## src/rtl/countdown_timer_pkg.sv

```systemverilog
// Shared definitions for the mm:ss BCD countdown timer.
//   - DigitW             : width of one BCD digit
//   - BcdMax             : largest legal BCD digit value
//   - SecTensWrapDefault : value sec_tens reloads to on borrow (mm:ss rollover)
//   - bcd_t              : one BCD digit
//   - is_bcd()           : true when a keypad code is a legal decimal digit
package countdown_timer_pkg;

    localparam int unsigned DigitW             = 4;
    localparam int unsigned SecTensWrapDefault = 5;

    typedef logic [DigitW-1:0] bcd_t;

    localparam bcd_t BcdMax = 4'd9;

    function automatic logic is_bcd(input bcd_t d);
        return d <= BcdMax;
    endfunction

endpackage

```

## src/rtl/countdown_timer_bcd_down_digit.sv

```systemverilog
// One BCD digit of the countdown chain.
// Ports:
//   clk_i       system clock
//   rst_ni      asynchronous active-low reset, clears the digit to 0
//   load_i      parallel load of load_val_i (has priority over dec_i)
//   load_val_i  value to load
//   dec_i       decrement by one; a 0 reloads to Wrap
//   q_o         current digit value
//   borrow_o    dec_i while the digit is 0, feeds the next digit's dec_i
module countdown_timer_bcd_down_digit
    import countdown_timer_pkg::*;
#(
    parameter int unsigned Wrap = 9
) (
    input  logic clk_i,
    input  logic rst_ni,
    input  logic load_i,
    input  bcd_t load_val_i,
    input  logic dec_i,
    output bcd_t q_o,
    output logic borrow_o
);

    bcd_t q_q, q_d;

    always_comb begin
        q_d = q_q;
        if (load_i) begin
            q_d = load_val_i;
        end else if (dec_i) begin
            q_d = (q_q == '0) ? bcd_t'(Wrap) : q_q - 4'd1;
        end
    end

    always_ff @(posedge clk_i or negedge rst_ni) begin
        if (!rst_ni) begin
            q_q <= '0;
        end else begin
            q_q <= q_d;
        end
    end

    assign q_o      = q_q;
    assign borrow_o = dec_i & (q_q == '0);

endmodule

```

## src/rtl/countdown_timer.sv

```systemverilog
// mm:ss BCD countdown register fed by the keypad coder and a 1 Hz pulse train.
// Idle (enn_i=1): each valid keypad digit shifts in from the right.
// Counting (enn_i=0): decrements once per 1 Hz tick until 00:00.
// Ports:
//   clk_i       system clock, all state on the rising edge
//   rst_ni      asynchronous active-low reset
//   d_i         BCD digit from the keyboard coder, valid while loadn_i=0
//   loadn_i     active-low key-held strobe (asynchronous)
//   pgt_1hz_i   1 Hz pulse train, rising edge = one tick (asynchronous)
//   enn_i       active-low count enable from the control FSM
//   sec_ones_o  BCD seconds units     sec_tens_o  BCD seconds tens
//   min_ones_o  BCD minutes units     min_tens_o  BCD minutes tens
//   zero_o      all four digits are 0
//   done_o      one-clock pulse after the tick that reaches 00:00
module countdown_timer
    import countdown_timer_pkg::*;
#(
    parameter int unsigned SyncStages  = 2,
    parameter int unsigned SecTensWrap = SecTensWrapDefault
) (
    input  logic clk_i,
    input  logic rst_ni,
    input  bcd_t d_i,
    input  logic loadn_i,
    input  logic pgt_1hz_i,
    input  logic enn_i,
    output bcd_t sec_ones_o,
    output bcd_t sec_tens_o,
    output bcd_t min_ones_o,
    output bcd_t min_tens_o,
    output logic zero_o,
    output logic done_o
);

    logic [SyncStages-1:0] loadn_sync_q, pgt_sync_q;
    logic                  loadn_prev_q, pgt_prev_q;
    logic                  done_q, done_d;
    logic                  loadn_s, pgt_s;
    logic                  key_evt, tick;
    logic                  shift_en, dec_en;
    logic                  borrow_so, borrow_st, borrow_mo;
    logic                  min_tens_borrow_unused;

    // Synchronisers plus one edge-detect flop each; everything resets to 0, so the idle-high
    // loadn_i produces a rising (ignored) edge after reset rather than a key event.
    always_ff @(posedge clk_i or negedge rst_ni) begin
        if (!rst_ni) begin
            loadn_sync_q <= '0;
            pgt_sync_q   <= '0;
            loadn_prev_q <= 1'b0;
            pgt_prev_q   <= 1'b0;
            done_q       <= 1'b0;
        end else begin
            loadn_sync_q <= {loadn_sync_q[SyncStages-2:0], loadn_i};
            pgt_sync_q   <= {pgt_sync_q[SyncStages-2:0], pgt_1hz_i};
            loadn_prev_q <= loadn_s;
            pgt_prev_q   <= pgt_s;
            done_q       <= done_d;
        end
    end

    assign loadn_s = loadn_sync_q[SyncStages-1];
    assign pgt_s   = pgt_sync_q[SyncStages-1];
    assign key_evt = loadn_prev_q & ~loadn_s;
    assign tick    = pgt_s & ~pgt_prev_q;

    assign zero_o   = (sec_ones_o == '0) && (sec_tens_o == '0) &&
                      (min_ones_o == '0) && (min_tens_o == '0);
    assign shift_en = enn_i & key_evt & is_bcd(d_i);
    assign dec_en   = ~enn_i & tick & ~zero_o;

    // Only 00:01-equivalent (units 1, rest 0) can reach 00:00 on one decrement.
    always_comb begin
        done_d = dec_en && (sec_ones_o == 4'd1) && (sec_tens_o == '0) &&
                 (min_ones_o == '0) && (min_tens_o == '0);
    end

    assign done_o = done_q;

    countdown_timer_bcd_down_digit #(.Wrap(BcdMax)) u_sec_ones (
        .clk_i      (clk_i),
        .rst_ni     (rst_ni),
        .load_i     (shift_en),
        .load_val_i (d_i),
        .dec_i      (dec_en),
        .q_o        (sec_ones_o),
        .borrow_o   (borrow_so)
    );

    countdown_timer_bcd_down_digit #(.Wrap(SecTensWrap)) u_sec_tens (
        .clk_i      (clk_i),
        .rst_ni     (rst_ni),
        .load_i     (shift_en),
        .load_val_i (sec_ones_o),
        .dec_i      (borrow_so),
        .q_o        (sec_tens_o),
        .borrow_o   (borrow_st)
    );

    countdown_timer_bcd_down_digit #(.Wrap(BcdMax)) u_min_ones (
        .clk_i      (clk_i),
        .rst_ni     (rst_ni),
        .load_i     (shift_en),
        .load_val_i (sec_tens_o),
        .dec_i      (borrow_st),
        .q_o        (min_ones_o),
        .borrow_o   (borrow_mo)
    );

    // Never borrows: decrement is blocked at 00:00.
    countdown_timer_bcd_down_digit #(.Wrap(BcdMax)) u_min_tens (
        .clk_i      (clk_i),
        .rst_ni     (rst_ni),
        .load_i     (shift_en),
        .load_val_i (min_ones_o),
        .dec_i      (borrow_mo),
        .q_o        (min_tens_o),
        .borrow_o   (min_tens_borrow_unused)
    );

endmodule

```

## config.mk

```make
export PLATFORM = asap7
export DESIGN_NAME = countdown_timer
export DESIGN_NICKNAME = d
export VERILOG_FILES = /design/src/rtl/countdown_timer_pkg.sv /design/src/rtl/countdown_timer_bcd_down_digit.sv /design/src/rtl/countdown_timer.sv
export SDC_FILE = /design/constraint.sdc
export NUM_CORES = 1
export LEC_CHECK = 0
export CORE_MARGIN = 1
export CORE_UTILIZATION = 28
export CORNER = TC
export CTS_CLUSTER_DIAMETER = 50
export DETAILED_ROUTE_END_ITERATION = 12
export DONT_BUFFER_PORTS = 1
export PLACE_DENSITY = 0.44
export SLEW_MARGIN = 20
export SYNTH_ARGS = -nofsm -noshare
export SYNTH_HDL_FRONTEND = slang
export SYNTH_SLANG_ARGS = --single-unit
```

## constraint.sdc

```tcl
# times in ps, capacitances in fF
create_clock -name clk_i -period 340 [get_ports clk_i]
set_input_delay 85 -clock clk_i [delete_from_list [all_inputs] [get_ports clk_i]]
set_output_delay 85 -clock clk_i [all_outputs]
set_load 1 [all_outputs]
```

==> out/results.ini <==
[detailed_routing]
routed_wl_um = 460
routed_via_density = 6.333
wl_per_cell_um = 1.966
ant_nets = 0
drc = 0
vias = 1482
drtPass1Iterations = 3
drt_iter0_markers = 47

[logic_synthesis]
synth_common_cells = DFFASRHQNx1, INVx1, AND4x2, NAND2x1, OR3x1
async_reset_ff_frac = 1.000
avgSynthCellArea_um2 = 0.1482
synth.distinct_cells = 35
netlist_area_um2 = 20.75
ys_ff_latch = 23
synth_top_area_frac = 0.4202
yosysWarnings = 1
ys_seq_area_frac = 0.4202
synth_ff_type = DFFASRHQNx1
synth_top_area_cell = DFFASRHQNx1
synth_area_leaders = DFFASRHQNx1, AND4x2, INVx1
syn_inst = 140

[pwr]
switchingPower_mw = 0.1052
p_leak_nw = 14.87
swShare = 0.4075
ir_worst_vdd_mv = 2.001
seq_power_share = 0.472
comb_power_share = 0.377
p_per_area_nw_per_um2 = 10630
clockPowerShare = 0.150
finalPower_mw = 0.2582
internal_power_mw = 0.1530

[timing]
worst_pin_slew_ps = 105.5
fin_ws_ps = 5.441
finalCriticalPeriod_ps = 334.6
grt_setup_unrepaired = false
final-setup-viol-count = 0
fin_crit_sh = 0.9840
report.final.hold_viol_count = 0
report.final.slew_viol_count = 0
clock.fmax_ghz = 2.989
skew_ps = 5.418
tns_ps = 0
slew-limit-headroom = 0.6702
whs_ps = 5.724

[critical_path]
worstPathArrival_ps = 250
reg2regPathDepth = 4
cp-start-kind = flip-flop
cp_max_fo = 8
critPathCaptureType = output port
worst_ep_required_time_ps = 255
crit_type = flip-flop to output port
reg2reg_from = u_sec_ones.q_o[1]
ff2ff_setup_slack_ps = 40
timing.rr.end = u_min_tens.q_o[2]

[flow_run]
max_cap_viol_count = 0

[floorplanning]
rows = 31
die_h_um = 10.61
dieWidth_um = 10.61
io_pins = 27
core-area_um2 = 71.41
die-area_um2 = 112.5
initial_core_util = 0.2905

[placed_design]
place_area_um2 = 23.30
dp_slack_ps = 53.35
port_buffers = 0
dp_hpwl_um = 343.3
place_inst = 222
gp_congestion = 0.5871

[cells_and_area]
area.growth.synth_to_final_pct = 17.08
seq_area_um2 = 8.719
layout-drive-gt1-share = 0.2907
multi_input_area_um2 = 10.42
n_antenna_cell = 0
stdcell_area_um2 = 24.29
fin_cells = 234
fillers = 361
num-nets-final = 182
fin_util = 0.3401

[grt]
grt_overflow = 0
grt_pass1_wl_um = 706
grt_use_total = 0.05081
first_global_vias = 1349
grt_max_degree = 22

[clock_network]
clock_sinks = 23
clk_latency_ps = 52
cts_root_buffer = BUFx2
cts_max_level = 1
clockBufferDepth = 2
cts_buffers = 3
cts_tree = built
clk_pin_slew_ps = 47

[run_status]
status = finished, final reports clean

[hold_path]
min_to = loadn_sync_q[0]
min_path_type = input port to flip-flop
hold_path_depth = 0
hold_path_startpoint = loadn_i

## power by group through the flow
| stage | sequential, mW | combinational, mW | clock [mW] |
|---|---|---|---|
| floorplan | 0.124 | 0.0704 | 0 |
| global placement | 0.128 | 0.0832 | 0 |
| detailed placement | 0.128 | 0.0831 | 0 |
| CTS | 0.123 | 0.0903 | 0.0395 |
| global route | 0.124 | 0.104 | 0.0412 |
| finish | 0.122 | 0.0975 | 0.0388 |
## worst max-delay path, cell delays in order, from the launching register on
cell and delay (ps):
DFFASRHQNx1 84, AND4x2 57, AND4x2 54
## layout by cell type (no fill, tap or decap), drive strengths merged
cell,instances
AND2,5
AND3,2
AND4,13
AND5,3
AO21,1
AO211,1
AO221,3
AO31,1
AO32,2
AOI21,5
AOI211,4
AOI22,1
AOI221,1
BUF,15
DFFASRHQN,23
INV,24
NAND2,11
NAND3,2
NOR2,3
NOR3,2
OA21,3
OA211,5
OA22,1
OA31,3
OAI22,2
OR2,3
OR3,6
OR4,2
OR5,2
TIEHI,23
## cell families (layout without fill, tap and decap cells)
group / after synthesis / in the layout / synth area share
compound gates: 33 / 33 / 0.2333
other cells: 1 / 23 / 0.002108
simple gates: 54 / 54 / 0.2684
flops: 23 / 23 / 0.4202
buf+inv: 29 / 39 / 0.07590
## flip-flops by register name (all words and copies together) (netlist names)
| register | flops |
|---|---|
| done_o | 1 |
| pgt_sync_q | 2 |
| u_min_tens.q_o | 4 |
| u_min_ones.q_o | 4 |
| loadn_sync_q | 2 |
| u_sec_ones.q_o | 4 |
| u_sec_tens.q_o | 4 |
| loadn_prev_q | 1 |
| pgt_prev_q | 1 |
## repair_timing
item	in CTS	in global routing
resized for setup	1	0
hold buffers	1	1
endpoints found under the setup margin	1	1
gates cloned	0	0
setup buffers	2	4
endpoints found under the hold margin	3	20
## final cells by class
cell class | count | area share
multi-input cells | 87 | 0.4292
flip-flops and latches | 23 | 0.3589
well taps | 62 | 0.07443
repair buffers | 12 | 0.04202
inverters | 23 | 0.04142
tie cells | 23 | 0.04142
clock buffers | 3 | 0.009004
clock inverters | 1 | 0.003601
## worst max-delay path by stage
stage	start	end	slack [ps]
after floorplan	u_min_ones.q_o[0]	zero_o	61
after global placement	u_min_ones.q_o[0]	zero_o	53
after detailed placement	u_sec_ones.q_o[1]	u_min_tens.q_o[2]	53
after CTS	u_min_tens.q_o[0]	zero_o	4
after global routing	u_sec_ones.q_o[1]	zero_o	0.05
final	u_sec_ones.q_o[1]	zero_o	5
## routing by layer
| layer | wire length (µm) | global-route usage |
|---|---|---|
| M7 | 0 | 0 |
| M6 | 0 | 0 |
| M5 | 25 | 0.01963 |
| M4 | 41 | 0.02213 |
| M3 | 216 | 0.09989 |
| M2 | 176 | 0.1070 |
No activity file was read; power rests on OpenSTA's default activity.
